<file path="src/rtl/mem_arbiter_if.sv">
// Request/response bundle for mem_arbiter: fetch port, data port, memory port and busy flag.
// The arbiter uses the slave modport; whatever drives requests and models memory uses master.
interface mem_arbiter_if #(
    parameter int unsigned WIDTH = 32,
    parameter int unsigned ADDR  = 10
);
    // Fetch port
    logic             if_req;
    logic [ADDR-1:0]  if_addr;
    logic             if_gnt;
    logic             if_rvalid;
    logic [WIDTH-1:0] if_rdata;
    logic             if_flush;

    // Data port
    logic             d_req;
    logic             d_we;
    logic [ADDR-1:0]  d_addr;
    logic [WIDTH-1:0] d_wdata;
    logic             d_gnt;
    logic             d_rvalid;
    logic [WIDTH-1:0] d_rdata;

    // Single-port memory
    logic             mem_en;
    logic             mem_we;
    logic [ADDR-1:0]  mem_addr;
    logic [WIDTH-1:0] mem_wdata;
    logic [WIDTH-1:0] mem_rdata;

    logic             busy;

    modport master (
        output if_req, if_addr, if_flush,
        output d_req, d_we, d_addr, d_wdata,
        output mem_rdata,
        input  if_gnt, if_rvalid, if_rdata,
        input  d_gnt, d_rvalid, d_rdata,
        input  mem_en, mem_we, mem_addr, mem_wdata,
        input  busy
    );

    modport slave (
        input  if_req, if_addr, if_flush,
        input  d_req, d_we, d_addr, d_wdata,
        input  mem_rdata,
        output if_gnt, if_rvalid, if_rdata,
        output d_gnt, d_rvalid, d_rdata,
        output mem_en, mem_we, mem_addr, mem_wdata,
        output busy
    );
endinterface

</file>
<file path="src/rtl/mem_arbiter.sv">
// Round-robin arbiter sharing one pipelined single-port memory between a fetch and a data port.
// Each grant is tracked by an LAT-deep owner pipeline that routes the read data back.
module mem_arbiter #(
    parameter int unsigned WIDTH = 32,
    parameter int unsigned ADDR  = 10,
    parameter int unsigned LAT   = 1
) (
    input logic          clk,
    input logic          reset,
    mem_arbiter_if.slave bus
);

    typedef enum logic {
        PortIf   = 1'b0,
        PortData = 1'b1
    } port_e;

    // Stages 1..LAT-1 of the owner pipeline; the final stage is excluded from busy.
    localparam logic [LAT-1:0] BusyMask = LAT'((32'd1 << (LAT - 1)) - 32'd1);

    port_e          last_grant_q, last_grant_d;
    logic           gnt_if, gnt_d;
    logic           new_vld;

    // Bit k holds the entry granted k+1 cycles ago; bit LAT-1 is the response stage.
    logic [LAT-1:0] vld_q, vld_d;
    logic [LAT-1:0] dat_q, dat_d;
    logic [LAT-1:0] st_q, st_d;
    logic [LAT-1:0] flush_kill;

    // Grant selection
    always_comb begin
        gnt_if = 1'b0;
        gnt_d  = 1'b0;
        if (!reset) begin
            if (bus.if_req && bus.d_req) begin
                if (last_grant_q == PortData) begin
                    gnt_if = 1'b1;
                end else begin
                    gnt_d = 1'b1;
                end
            end else begin
                gnt_if = bus.if_req;
                gnt_d  = bus.d_req;
            end
        end
    end

    always_comb begin
        last_grant_d = last_grant_q;
        if (gnt_if) begin
            last_grant_d = PortIf;
        end else if (gnt_d) begin
            last_grant_d = PortData;
        end
    end

    // Memory request mux
    always_comb begin
        bus.mem_en    = gnt_if | gnt_d;
        bus.mem_we    = gnt_d & bus.d_we;
        bus.mem_addr  = gnt_d ? bus.d_addr : bus.if_addr;
        bus.mem_wdata = bus.d_wdata;
        bus.if_gnt    = gnt_if;
        bus.d_gnt     = gnt_d;
    end

    // A fetch granted in a flush cycle still reads memory but never enters as valid.
    always_comb begin
        new_vld    = (gnt_if && !bus.if_flush) || gnt_d;
        flush_kill = {LAT{bus.if_flush}} & ~dat_q;
        vld_d      = ((vld_q & ~flush_kill) << 1) | LAT'(new_vld);
        dat_d      = (dat_q << 1) | LAT'(gnt_d);
        st_d       = (st_q << 1) | LAT'(gnt_d && bus.d_we);
    end

    always_ff @(posedge clk) begin
        if (reset) begin
            last_grant_q <= PortData;
            vld_q        <= '0;
            dat_q        <= '0;
            st_q         <= '0;
        end else begin
            last_grant_q <= last_grant_d;
            vld_q        <= vld_d;
            dat_q        <= dat_d;
            st_q         <= st_d;
        end
    end

    // Responses come straight from the memory read port.
    always_comb begin
        bus.if_rvalid = !reset && vld_q[LAT-1] && !dat_q[LAT-1];
        bus.d_rvalid  = !reset && vld_q[LAT-1] && dat_q[LAT-1];
        bus.if_rdata  = bus.mem_rdata;
        bus.d_rdata   = bus.mem_rdata;
        bus.busy      = !reset && (bus.mem_en || (|(vld_q & BusyMask)));
    end

endmodule

</file>
<file path="src/flat_wrapper.sv">
// flat-port wrapper written by rule: the top's interface ports become plain ports
module mem_arbiter_flat 
#(
    parameter int unsigned WIDTH = 32,
    parameter int unsigned ADDR  = 10,
    parameter int unsigned LAT   = 1
)
  (clk, reset, bus_if_req, bus_if_addr, bus_if_flush, bus_d_req, bus_d_we, bus_d_addr, bus_d_wdata, bus_mem_rdata, bus_if_gnt, bus_if_rvalid, bus_if_rdata, bus_d_gnt, bus_d_rvalid, bus_d_rdata, bus_mem_en, bus_mem_we, bus_mem_addr, bus_mem_wdata, bus_busy);
  mem_arbiter_if #(.WIDTH(WIDTH), .ADDR(ADDR)) bus_i ();
  input logic clk;
  input logic reset;
  input wire logic [$bits(bus_i.if_req)-1:0] bus_if_req;
  input wire logic [$bits(bus_i.if_addr)-1:0] bus_if_addr;
  input wire logic [$bits(bus_i.if_flush)-1:0] bus_if_flush;
  input wire logic [$bits(bus_i.d_req)-1:0] bus_d_req;
  input wire logic [$bits(bus_i.d_we)-1:0] bus_d_we;
  input wire logic [$bits(bus_i.d_addr)-1:0] bus_d_addr;
  input wire logic [$bits(bus_i.d_wdata)-1:0] bus_d_wdata;
  input wire logic [$bits(bus_i.mem_rdata)-1:0] bus_mem_rdata;
  output wire logic [$bits(bus_i.if_gnt)-1:0] bus_if_gnt;
  output wire logic [$bits(bus_i.if_rvalid)-1:0] bus_if_rvalid;
  output wire logic [$bits(bus_i.if_rdata)-1:0] bus_if_rdata;
  output wire logic [$bits(bus_i.d_gnt)-1:0] bus_d_gnt;
  output wire logic [$bits(bus_i.d_rvalid)-1:0] bus_d_rvalid;
  output wire logic [$bits(bus_i.d_rdata)-1:0] bus_d_rdata;
  output wire logic [$bits(bus_i.mem_en)-1:0] bus_mem_en;
  output wire logic [$bits(bus_i.mem_we)-1:0] bus_mem_we;
  output wire logic [$bits(bus_i.mem_addr)-1:0] bus_mem_addr;
  output wire logic [$bits(bus_i.mem_wdata)-1:0] bus_mem_wdata;
  output wire logic [$bits(bus_i.busy)-1:0] bus_busy;
  assign bus_i.if_req = bus_if_req;
  assign bus_i.if_addr = bus_if_addr;
  assign bus_i.if_flush = bus_if_flush;
  assign bus_i.d_req = bus_d_req;
  assign bus_i.d_we = bus_d_we;
  assign bus_i.d_addr = bus_d_addr;
  assign bus_i.d_wdata = bus_d_wdata;
  assign bus_i.mem_rdata = bus_mem_rdata;
  assign bus_if_gnt = bus_i.if_gnt;
  assign bus_if_rvalid = bus_i.if_rvalid;
  assign bus_if_rdata = bus_i.if_rdata;
  assign bus_d_gnt = bus_i.d_gnt;
  assign bus_d_rvalid = bus_i.d_rvalid;
  assign bus_d_rdata = bus_i.d_rdata;
  assign bus_mem_en = bus_i.mem_en;
  assign bus_mem_we = bus_i.mem_we;
  assign bus_mem_addr = bus_i.mem_addr;
  assign bus_mem_wdata = bus_i.mem_wdata;
  assign bus_busy = bus_i.busy;
  mem_arbiter #(.WIDTH(WIDTH), .ADDR(ADDR), .LAT(LAT)) u_core (.clk(clk), .reset(reset), .bus(bus_i));
endmodule
</file>
<file path="config.mk">
export PLATFORM = asap7
export DESIGN_NAME = mem_arbiter_flat
export DESIGN_NICKNAME = d
export VERILOG_FILES = /design/src/rtl/mem_arbiter_if.sv /design/src/rtl/mem_arbiter.sv /design/src/flat_wrapper.sv
export SDC_FILE = /design/constraint.sdc
export NUM_CORES = 1
export LEC_CHECK = 0
export BUFFER_PORTS_ARGS = -buffer_cell BUFx2_ASAP7_75t_R
export CAP_MARGIN = 20
export CORE_MARGIN = 1
export CORE_UTILIZATION = 24
export CORNER = TC
export CTS_CLUSTER_SIZE = 20
export DETAILED_ROUTE_END_ITERATION = 12
export GPL_TIMING_DRIVEN = 0
export PLACE_DENSITY_LB_ADDON = 0.1
export SYNTH_ARGS = -nofsm -noshare
export SYNTH_HDL_FRONTEND = slang
export SYNTH_SLANG_ARGS = --single-unit
export TNS_END_PERCENT = 5
</file>
<file path="constraint.sdc">
# times in ps, capacitances in fF
create_clock -name clk -period 170 [get_ports clk]
set_input_delay 8.5 -clock clk [delete_from_list [all_inputs] [get_ports clk]]
set_output_delay 8.5 -clock clk [all_outputs]
set_load 5 [all_outputs]
</file>
Word-level counts from Yosys, hierarchy flattened
Index checks and enable logic that the tools add are counted.
{ "totals": {"ff_bits": 3, "inputBits": 90, "out_inout_bits": 113} }
{ "classes": {"n_mux": 9, "n_bitwise": 2, "reduce_logical": 11} }
{ "op_table": {"columns": ["operator", "n"], "rows": [
  ["10-bit two-way mux", 1],
  ["1-bit two-way mux", 8],
  ["1-bit logical AND", 6],
  ["1-bit zero test", 3],
  ["2-bit nonzero test", 1],
  ["1-bit bitwise AND", 1],
  ["1-bit logical OR", 1],
  ["1-bit bitwise OR", 1]
]} }

Logic depth before layout (Yosys ltp)
Gate-level depths: netlist of the first run.
{ "logic_depth": {"depth_word": 5, "depth_mapped": 7, "ltp_nobuf": 6} }

Least setup slack after synthesis of the first run
OpenSTA, ideal clock, no wires.
{ "synth_path": {"kind": "register -> output", "startpoint": "register u_core.last_grant_q", "endpoint": "output bus_mem_addr[0]", "arrival_ps": 196.4, "required_ps": 161.5, "slack_ps": -34.9, "stages_incl_launch_ff": 8, "cell_sequence": "DFFHQNx1 -> INVx3 -> AO21x2 -> OR2x6 -> INVx5 -> BUFx12f -> AND2x4 -> AO21x2"} }
{ "synth_between": {"elab_chain_len": 4} }
{ "synth_lines": {"columns": ["item", "line", "rtl"], "rows": [
  ["start, declared", "mem_arbiter.sv:21", "port_e last_grant_q, last_grant_d;"],
  ["start signal, assigned", "mem_arbiter.sv:79", "last_grant_q <= PortData;"],
  ["start signal, assigned", "mem_arbiter.sv:84", "last_grant_q <= last_grant_d;"],
  ["1-bit two-way mux", "mem_arbiter.sv:37", "if (last_grant_q == PortData) begin"],
  ["1-bit two-way mux", "mem_arbiter.sv:36", "if (bus.if_req && bus.d_req) begin"],
  ["1-bit two-way mux", "mem_arbiter.sv:35", "if (!reset) begin"],
  ["net bus_d_gnt", "flat_wrapper.sv:23", "output wire logic [$bits(bus_i.d_gnt)-1:0] bus_d_gnt;"],
  ["10-bit two-way mux", "mem_arbiter.sv:62", "bus.mem_addr = gnt_d ? bus.d_addr : bus.if_addr;"],
  ["end, declared", "flat_wrapper.sv:28", "output wire logic [$bits(bus_i.mem_addr)-1:0] bus_mem_addr;"]
]} }
The timed path passes the listed nets, and every way through them passes these cells.

Worst setup path in the final report of the first run
{ "layout_path": {"startpoint": "register u_core.last_grant_q", "endpoint": "output bus_mem_addr[2]"} }
{ "layout_between": {"elab_chain_len": 4} }
{ "layout_lines": {"columns": ["item", "line"], "rows": [
  ["1-bit two-way mux", "mem_arbiter.sv:37"],
  ["1-bit two-way mux", "mem_arbiter.sv:36"],
  ["1-bit two-way mux", "mem_arbiter.sv:35"],
  ["10-bit two-way mux", "mem_arbiter.sv:62"]
]} }
No other way between the ends.

==> results_dict.tcl, run 1 <==
set metrics [dict create \
    drc_errors 0 \
    fp.dieH_um 9.181 \
    clock_power_share 0.130 \
    worstPathRequired_ps 162 \
    fin_worst_skew_ps 1.270 \
    wl_m2_um 154 \
    slew_headroom 0.8913 \
    wl_um 486 \
    wire_per_inst_um 1.429 \
    layout-drive-gt1-share 0.9479 \
    fin_ws_ps -82.38 \
    pwr-share-seq 0.087 \
    synth_cell_types 19 \
    design.core.area_um2 50.04 \
    grt_pass1_wl_um 721 \
    yosysTopAreaCell "BUFx2" \
    finalSetupViolations 14 \
    cp_max_fo 5 \
    drt_iter0_drc 23 \
    synth_warnings 1 \
    slowest_stage "DFFHQNx1" \
    final_area_um2 25.47 \
    grt_overflow 0 \
    cts_root_buf "BUFx2" \
    clockBufferDepth 2 \
    clock-sinks 3 \
    violations "negative setup slack" \
    maxCapViolCount 0 \
    track_usage 0.06761 \
    nNetsFinal 379 \
    highest_layer "M5" \
    avgSynthCellArea_um2 0.08717 \
    clkTransAtPathRegs_ps 10 \
    rsz0062_at_grt "yes" \
    num_rows 26 \
    numCtsBuffers 3 \
    worstPathCellList "INVx3, AO21x2, OR2x6, INVx5, BUFx6f, AND2x4, AO21x2, BUFx6f" \
    area_growth_pct 105.8 \
    hpwl_um 452.4 \
    finalCritPeriodShare 1.485 \
    n_antenna_cell 0 \
    synth_seq_cells 3 \
    mostFrequentLayoutCell "BUFx2" \
    fill_cells 298 \
    m4WireLength_um 107 \
    via_per_inst 4.612 \
    hold_class "in -> reg" \
    power.leakage_nw 25.16 \
    tightest_slew_ps 34.78 \
    multi_input_area_um2 3.645 \
    crit_path_max_incr_delay_ps 59 \
    seqCellArea_um2 0.8748 \
    syn_inst 142 \
    p_int_w 0.0001449 \
    cts_tree "done" \
    dieArea_um2 84.29 \
    endpoint_kind "output port" \
    synth_area_um2 12.38 \
    dp_cells 332 \
    synth.area.top_cells "BUFx2 (58%), AND2x4 (11%), AO21x2 (8.2%), DFFHQNx1 (7.1%), BUFx12f (2.1%)" \
    power_density_nw_per_um2 10600 \
    synth.top_cell.area_share 0.5771 \
    drt.antenna.violating_nets 0 \
    insertion_delay_ps 35 \
    io_pins 203 \
    max-vdd-ir-drop_uv 1553 \
    h-tree-depth 1 \
    swShare 0.4633 \
    die_x_um 9.181 \
    slew_violations 0 \
    period_minus_slack_ps 252.4 \
    layout_common_cells "BUFx2 (228), BUFx6f (12), AO21x2 (10)" \
    grt_max_degree 11 \
    portBuffers 138 \
    firstDrtPassIters 2 \
    max_freq_mhz 3962 \
    criticalPathCategory "reg -> out" \
    final_cells 340 \
    hold_viol 0 \
    seq_area_frac_synth 0.07067 \
    grt_pass1_vias 1603 \
    crit_arrival_ps 244 \
    cp-start-kind "register" \
    start_util 0.2474 \
    dpl_cell_area_um2 23.95 \
    gp_congestion 0.5194 \
    dr_total_vias 1568 \
    power_frac_comb 0.783 \
    p_sw_w 0.0001251 \
    syn_nets 232 \
    status "finished, violations left" \
    wl_m3_um 154 \
]
## critical path, delay by kind of cell, from the launching register on
kind                   cells  cell delay, ps
AND/OR/NAND/NOR            2              41
AO/OA/AOI/OAI              2              48
buffers and inverters      4              59
flip-flops                 1              59
## metal layers
| metal | track usage | vias to the layer above |
|---|---|---|
| M1 | - | 630 |
| M7 | 0 | - |
| M4 | 0.07232 | 97 |
| M6 | 0 | 0 |
| M5 | 0.05506 | 0 |
| M2 | 0.1176 | 625 |
| M3 | 0.09750 | 216 |
## kinds of logic after synthesis
| group | Yosys count | share of synthesized area |
|---|---|---|
| buffers and inverters | 107 | 0.6349 |
| AND/OR/NAND/NOR | 17 | 0.1720 |
| AO/OA/AOI/OAI | 15 | 0.1225 |
| flip-flops | 3 | 0.07067 |
## registers in the layout (all words and copies together) (netlist names)
| signal | flops |
|---|---|
| u_core.last_grant_q | 1 |
| u_core.dat_q | 1 |
| u_core.vld_q | 1 |
## power by group through the flow
stage	Combinational, W	Clock (W)	Sequential, W
4_1_cts	0.000212	0.0000354	0.0000235
6_report	0.000211	0.0000352	0.0000234
3_3_place_gp	0.000200	0	0.0000240
2_1_floorplan	0.000138	0	0.0000239
3_5_place_dp	0.000200	0	0.0000240
5_1_grt	0.000218	0.0000366	0.0000235
## Yosys cell counts, drive strengths merged
cell and number:
AND2 10, AND3 1, AND4 1, AO21 12
BUF 99, DFFHQN 3, INV 8, NAND2 2
NOR2 1, OA21 2, OA211 1, OR2 1
OR3 1
## stage by stage
step | utilization | setup slack (ps) | hold slack [ps] | setup TNS, ps | total power (W)
finish | 0.5090 | -82.38 | 1.187 | -911.3 | 0.0002700
global placement | 0.4787 | -56.37 | 32.89 | -588.1 | 0.0002236
floorplan | - | -34.73 | 5.664 | -348.8 | 0.0001617
CTS | 0.5061 | -82.51 | 1.447 | -917.7 | 0.0002708
detailed placement | 0.4787 | -56.12 | 32.67 | -582.2 | 0.0002239
global route | 0.5090 | -90.09 | 1.564 | -1005 | 0.0002778
## final timing paths
kind / start / end / slack [ps] / cells after the start
min: bus_if_flush / u_core.vld_q / 1 / 3
max: u_core.last_grant_q / bus_mem_addr[2] / -82 / 8
max reg2reg: u_core.last_grant_q / u_core.dat_q / -7 / 5
min reg2reg: u_core.last_grant_q / u_core.last_grant_q / 92 / 3
## cell type report
cell class              count  area share
flip-flops and latches      3     0.03434
clock buffers               4     0.01145
inverters                   8     0.01774
well taps                  52     0.05953
repair buffers            142      0.4425
plain buffers              99      0.2914
multi-input cells          32      0.1431
## repair_timing
item                                    4_1_cts  5_1_grt
setup buffers                                 2        0
resized for setup                            35        2
pin swaps                                     2        2
cloned                                        0        1
endpoints found under the setup margin       14       14
endpoints found under the hold margin         1        0
hold buffers                                  1        0
Power figures use the tool's default switching activity.
==> inputs of run 2 (changes only) <==
--- a/config.mk
+++ b/config.mk
@@ -5,7 +5,7 @@
 export SDC_FILE = /design/constraint.sdc
 export NUM_CORES = 1
 export LEC_CHECK = 0
-export BUFFER_PORTS_ARGS = -buffer_cell BUFx2_ASAP7_75t_R
+export BUFFER_PORTS_ARGS = -buffer_cell BUFx4_ASAP7_75t_R
 export CAP_MARGIN = 20
 export CORE_MARGIN = 1
 export CORE_UTILIZATION = 24
@@ -14,6 +14,7 @@
 export DETAILED_ROUTE_END_ITERATION = 12
 export GPL_TIMING_DRIVEN = 0
 export PLACE_DENSITY_LB_ADDON = 0.1
+export RECOVER_POWER = 100
 export SYNTH_ARGS = -nofsm -noshare
 export SYNTH_HDL_FRONTEND = slang
 export SYNTH_SLANG_ARGS = --single-unit
==> constraint.sdc (replaced) <==
# times in ps, capacitances in fF
create_clock -name clk -period 170 [get_ports clk]
set_input_delay 17 -clock clk [delete_from_list [all_inputs] [get_ports clk]]
set_output_delay 17 -clock clk [all_outputs]
set_load 5 [all_outputs]
==> run 2 against run 1 <==
Against the previous run:
- the run still ends with negative setup slack unresolved
- power is 11% higher
- largest power group unchanged
- routed wire length grew 2.1%
- die area did not move
- non-clock buffer count stayed put
==> results_dict.tcl, run 2 (same netlist as run 1, synthesis figures left out) <==
set metrics [dict create \
    dr_total_vias 1563 \
    tightest_slew_ps 34.61 \
    design.core.area_um2 50.04 \
    gp_congestion 0.5213 \
    maxCapViolCount 0 \
    criticalPathCategory "reg -> out" \
    cp-start-kind "register" \
    h-tree-depth 1 \
    finalSetupViolations 14 \
    total_power_w 0.0003002 \
    track_usage 0.06936 \
    wl_m2_um 168 \
    worstPathRequired_ps 153 \
    cts_tree "done" \
    n_antenna_cell 0 \
    hpwl_um 470.7 \
    wl_um 496 \
    fin_ws_ps -90.40 \
    layout-drive-gt1-share 0.9479 \
    slew_violations 0 \
    wire_per_inst_um 1.459 \
    grt_overflow 0 \
    crit_arrival_ps 243 \
    finish.utilization 0.5868 \
    numCtsBuffers 3 \
    m4WireLength_um 99 \
    cp_max_fo 5 \
    grt_max_degree 11 \
    seqCellArea_um2 0.8748 \
    max_freq_mhz 3840 \
    timing.setup.tns_ps -1045 \
    via_per_inst 4.597 \
    drc_errors 0 \
    portBuffers 138 \
    grt_pass1_wl_um 740 \
    period_minus_slack_ps 260.4 \
    drt_iter0_drc 5 \
    top_regs "u_core.dat_q: 1 flops, u_core.last_grant_q: 1 flops, u_core.vld_q: 1 flops" \
    hold_viol 0 \
    die_x_um 9.181 \
    mostFrequentLayoutCell "BUFx4" \
    clock-sinks 3 \
    firstDrtPassIters 2 \
    num_rows 26 \
    clkTransAtPathRegs_ps 10 \
    insertion_delay_ps 34 \
    power_density_nw_per_um2 10220 \
    status "finished, violations left" \
    nNetsFinal 379 \
    hold_class "in -> reg" \
    power.leakage_nw 32.31 \
    start_util 0.2474 \
    area_growth_pct 137.2 \
    drt.antenna.violating_nets 0 \
    violations "negative setup slack" \
    wl_m3_um 159 \
    fin_worst_skew_ps 1.187 \
    endpoint_kind "output port" \
    dieArea_um2 84.29 \
    rsz0062_at_grt "yes" \
    max-vdd-ir-drop_uv 1596 \
    multi_input_area_um2 3.645 \
    cts_root_buf "BUFx2" \
    layout_common_cells "BUFx4 (124), BUFx2 (101), BUFx6f (16)" \
    fill_cells 293 \
    grt_pass1_vias 1556 \
    clockBufferDepth 2 \
    hold_buffers 0 \
    fp.dieH_um 9.181 \
    finalCritPeriodShare 1.532 \
    slew_headroom 0.8918 \
    io_pins 203 \
    highest_layer "M5" \
]
## run 2: changes by cell type in the layout (fill, tap and decap cells not counted)
cell / change
BUFx4: +124
BUFx2: -127
BUFx6f: +4
BUFx3: -1
## run 2: worst max-delay path, cell delays in order, from the launching register on
cell and delay [ps]:
DFFHQNx1 58, INVx3 12, AO21x2 23, OR2x6 23
INVx5 9, BUFx6f 19, AND2x4 18, AO21x2 25
BUFx6f 20
## run 2: path summary, 6_finish.rpt
check             slack [ps]  depth (start not counted)                  end                 from
setup / recovery         -90                          8      bus_mem_addr[2]  u_core.last_grant_q
hold / removal             5                          2         u_core.vld_q                reset
setup reg to reg          -7                          5         u_core.dat_q  u_core.last_grant_q
hold reg to reg           91                          3  u_core.last_grant_q  u_core.last_grant_q
## run 2: area by class of cell
class / count / share of cell area
Sequential cell: 3 / 0.02979
Inverter: 8 / 0.01539
Timing Repair Buffer: 142 / 0.5164
Clock buffer: 4 / 0.009930
Tap cell: 52 / 0.05164
Multi-Input combinational cell: 32 / 0.1241
Buffer: 99 / 0.2527
## run 2: power by group
part,leakage [nW],internal [W],switching (W)
Combinational,31.4,0.000129,0.000113
Clock,0.273,0.0000234,0.0000111
Sequential,0.676,0.0000225,0.000000954
## run 2: timing repair
item,4_1_cts,5_1_grt
gates cloned,0,1
gates resized for setup,27,5
endpoints found under the setup margin,16,16
setup buffers,2,1
pin swaps,2,3
## run 2: stage by stage
step	hold slack [ps]	setup slack, ps	cell area (um^2)	cells
3_3_place_gp	42.75	-67.76	27.98	332
4_1_cts	4.488	-91.41	29.01	338
3_5_place_dp	42.31	-67.97	27.98	332
2_1_floorplan	14.16	-43.23	12.38	142
6_report	5.495	-90.40	29.36	340
5_1_grt	4.386	-97.17	29.36	340
## run 2: metal layers
metal / vias up / GRT usage
M1: 630 / -
M2: 617 / 0.1352
M3: 216 / 0.09529
M4: 100 / 0.06753
M5: 0 / 0.05255
M6: 0 / 0
M7: - / 0
==> inputs of run 3 (changes only) <==
--- a/config.mk
+++ b/config.mk
@@ -8,7 +8,7 @@
 export BUFFER_PORTS_ARGS = -buffer_cell BUFx4_ASAP7_75t_R
 export CAP_MARGIN = 20
 export CORE_MARGIN = 1
-export CORE_UTILIZATION = 24
+export CORE_UTILIZATION = 27
 export CORNER = TC
 export CTS_CLUSTER_SIZE = 20
 export DETAILED_ROUTE_END_ITERATION = 12
==> constraint.sdc (replaced) <==
# times in ps, capacitances in fF
create_clock -name clk -period 275 [get_ports clk]
set_input_delay 27.5 -clock clk [delete_from_list [all_inputs] [get_ports clk]]
set_output_delay 27.5 -clock clk [all_outputs]
set_load 5 [all_outputs]
==> run 3 against run 2 <==
Against the previous run:
- the flow now finishes without violations
- hold slack improved by 11 ps
- count of clock-buffer cells in the layout unchanged
- via count increased by 2.0%
- die area decreased by 8.8%
- clock skew decreased by 0.39 ps
- cell count decreased by 1.8%
- critical endpoint is now bus_mem_addr[9]
- setup slack improved by 99 ps
- clock power decreased by 40%
- non-clock buffer count decreased by 2
- register-to-register slack improved by 100 ps
- global-route usage increased by 0.58 points
- core utilization increased by 6.8 points
- critical path type unchanged
==> results_dict.tcl, run 3 (same netlist as run 1, synthesis figures left out) <==
set metrics [dict create \
    pwr-share-seq 0.080 \
    status "finished, final reports clean" \
    layout-drive-gt1-share 0.9476 \
    swShare 0.4205 \
    grt_overflow 0 \
    clkTransAtPathRegs_ps 9 \
    portBuffers 138 \
    cts_root_buf "BUFx2" \
    hold_viol 0 \
    firstDrtPassIters 2 \
    wl_m2_um 129 \
    timing.setup.tns_ps 0 \
    area_growth_pct 129.6 \
    dieArea_um2 76.91 \
    hpwl_um 484.7 \
    n_antenna_cell 0 \
    max_freq_mhz 3755 \
    gp_congestion 0.5304 \
    dr_total_vias 1595 \
    grt_pass1_vias 1640 \
    power_density_nw_per_um2 6354 \
    layout_common_cells "BUFx4 (129), BUFx2 (103), AO21x2 (10)" \
    min_delay_path_depth 2 \
    final_cells 334 \
    p_int_w 0.0001046 \
    hold_buffers 0 \
    num_rows 24 \
    io_pins 203 \
    grt_pass1_wl_um 724 \
    clock-sinks 3 \
    max-vdd-ir-drop_uv 1080 \
    h-tree-depth 1 \
    p_sw_w 0.00007594 \
    maxCapViolCount 0 \
    worst_hold_slack_ps 16.01 \
    grt_max_degree 11 \
    cp-start-kind "register" \
    via_per_inst 4.775 \
    drc_errors 0 \
    fin_worst_skew_ps 0.7941 \
    power_frac_comb 0.804 \
    clockBufferDepth 2 \
    nNetsFinal 377 \
    top_regs "u_core.dat_q: 1 flops, u_core.last_grant_q: 1 flops, u_core.vld_q: 1 flops" \
    cp_max_fo 11 \
    insertion_delay_ps 34 \
    power.leakage_nw 30.26 \
    rsz0062_at_grt "no" \
    finalCritPeriodShare 0.9684 \
    start_util 0.2853 \
    m4WireLength_um 124 \
    track_usage 0.07517 \
    fill_cells 268 \
    fp.dieH_um 8.770 \
    wire_per_inst_um 1.482 \
    tightest_slew_ps 33.96 \
    drt.antenna.violating_nets 0 \
    drt_iter0_drc 2 \
    cts_tree "done" \
    dp_cells 328 \
    slew_headroom 0.8939 \
    finalSetupViolations 0 \
    hold_class "in -> reg" \
    crit_arrival_ps 239 \
    worstPathRequired_ps 248 \
    die_x_um 8.770 \
    numCtsBuffers 3 \
    period_minus_slack_ps 266.3 \
    ff2ff_path_depth 5 \
    slew_violations 0 \
    wl_m3_um 157 \
    wl_um 495 \
    mostFrequentLayoutCell "BUFx4" \
    clock_power_share 0.115 \
    criticalPathCategory "reg -> out" \
    design.core.area_um2 43.39 \
    endpoint_kind "output port" \
]
-- run 3: cell types whose count changed in the layout (fill, tap and decap cells not counted), sizes merged --
cell and delta:
BUF -2
-- run 3: what timing repair did --
action / CTS / global route
setup buffers: 2 / 1
setup endpoints to repair: 9 / 9
pin swaps: 0 / 2
resized for setup: 10 / 5
-- run 3: cell type report --
class                           count  area, um^2  area share
Timing Repair Buffer              141       14.59      0.5136
Sequential cell                     3      0.8748     0.03079
Clock buffer                        4      0.2916     0.01026
Tap cell                           48       1.400     0.04926
Multi-Input combinational cell     32       3.645      0.1283
Buffer                             98       7.159      0.2519
Inverter                            8      0.4520     0.01591
-- run 3: through the flow --
stage / area (um^2) / power, W / utilization / setup WS, ps
floorplan: 12.38 / 0.00009997 / - / 51.14
global placement: 27.86 / 0.0001585 / 0.6421 / 27.22
detailed placement: 27.86 / 0.0001590 / 0.6421 / 26.71
CTS: 28.47 / 0.0001816 / 0.6563 / 3.828
global route: 28.42 / 0.0001857 / 0.6549 / 1.461
finish: 28.42 / 0.0001806 / 0.6549 / 8.685
-- run 3: layer usage --
| layer | GRT usage | part of all wire | up-vias |
|---|---|---|---|
| M1 | - | - | 626 |
| M2 | 0.1213 | 0.26 | 641 |
| M3 | 0.1096 | 0.32 | 225 |
| M4 | 0.08633 | 0.25 | 103 |
| M5 | 0.06566 | 0.17 | 0 |
| M6 | 0 | 0 | 0 |
| M7 | 0 | 0 | - |
-- run 3: worst max-delay path, stage by stage (launching register included) --
cell and delay, ps:
DFFHQNx1 59, INVx3 10, AO21x2 25, OR2x6 29
INVx5 15, AND2x2 23, AO21x1 14, BUFx4 28
-- run 3: final timing paths --
kind	start	to	slack [ps]
worst max-delay path	u_core.last_grant_q	bus_mem_addr[9]	9
worst max register to register	u_core.last_grant_q	u_core.dat_q	98
worst min-delay path	reset	u_core.vld_q	16
worst min register to register	u_core.last_grant_q	u_core.last_grant_q	91
-- run 3: power by group through the flow --
stage / clock [W] / combinational [W] / sequential, W
after floorplan: 0 / 0.0000852 / 0.0000148
after global placement: 0 / 0.000144 / 0.0000148
after detailed placement: 0 / 0.000144 / 0.0000148
after global routing: 0.0000219 / 0.000149 / 0.0000145
final: 0.0000208 / 0.000145 / 0.0000145
after CTS: 0.0000210 / 0.000146 / 0.0000145
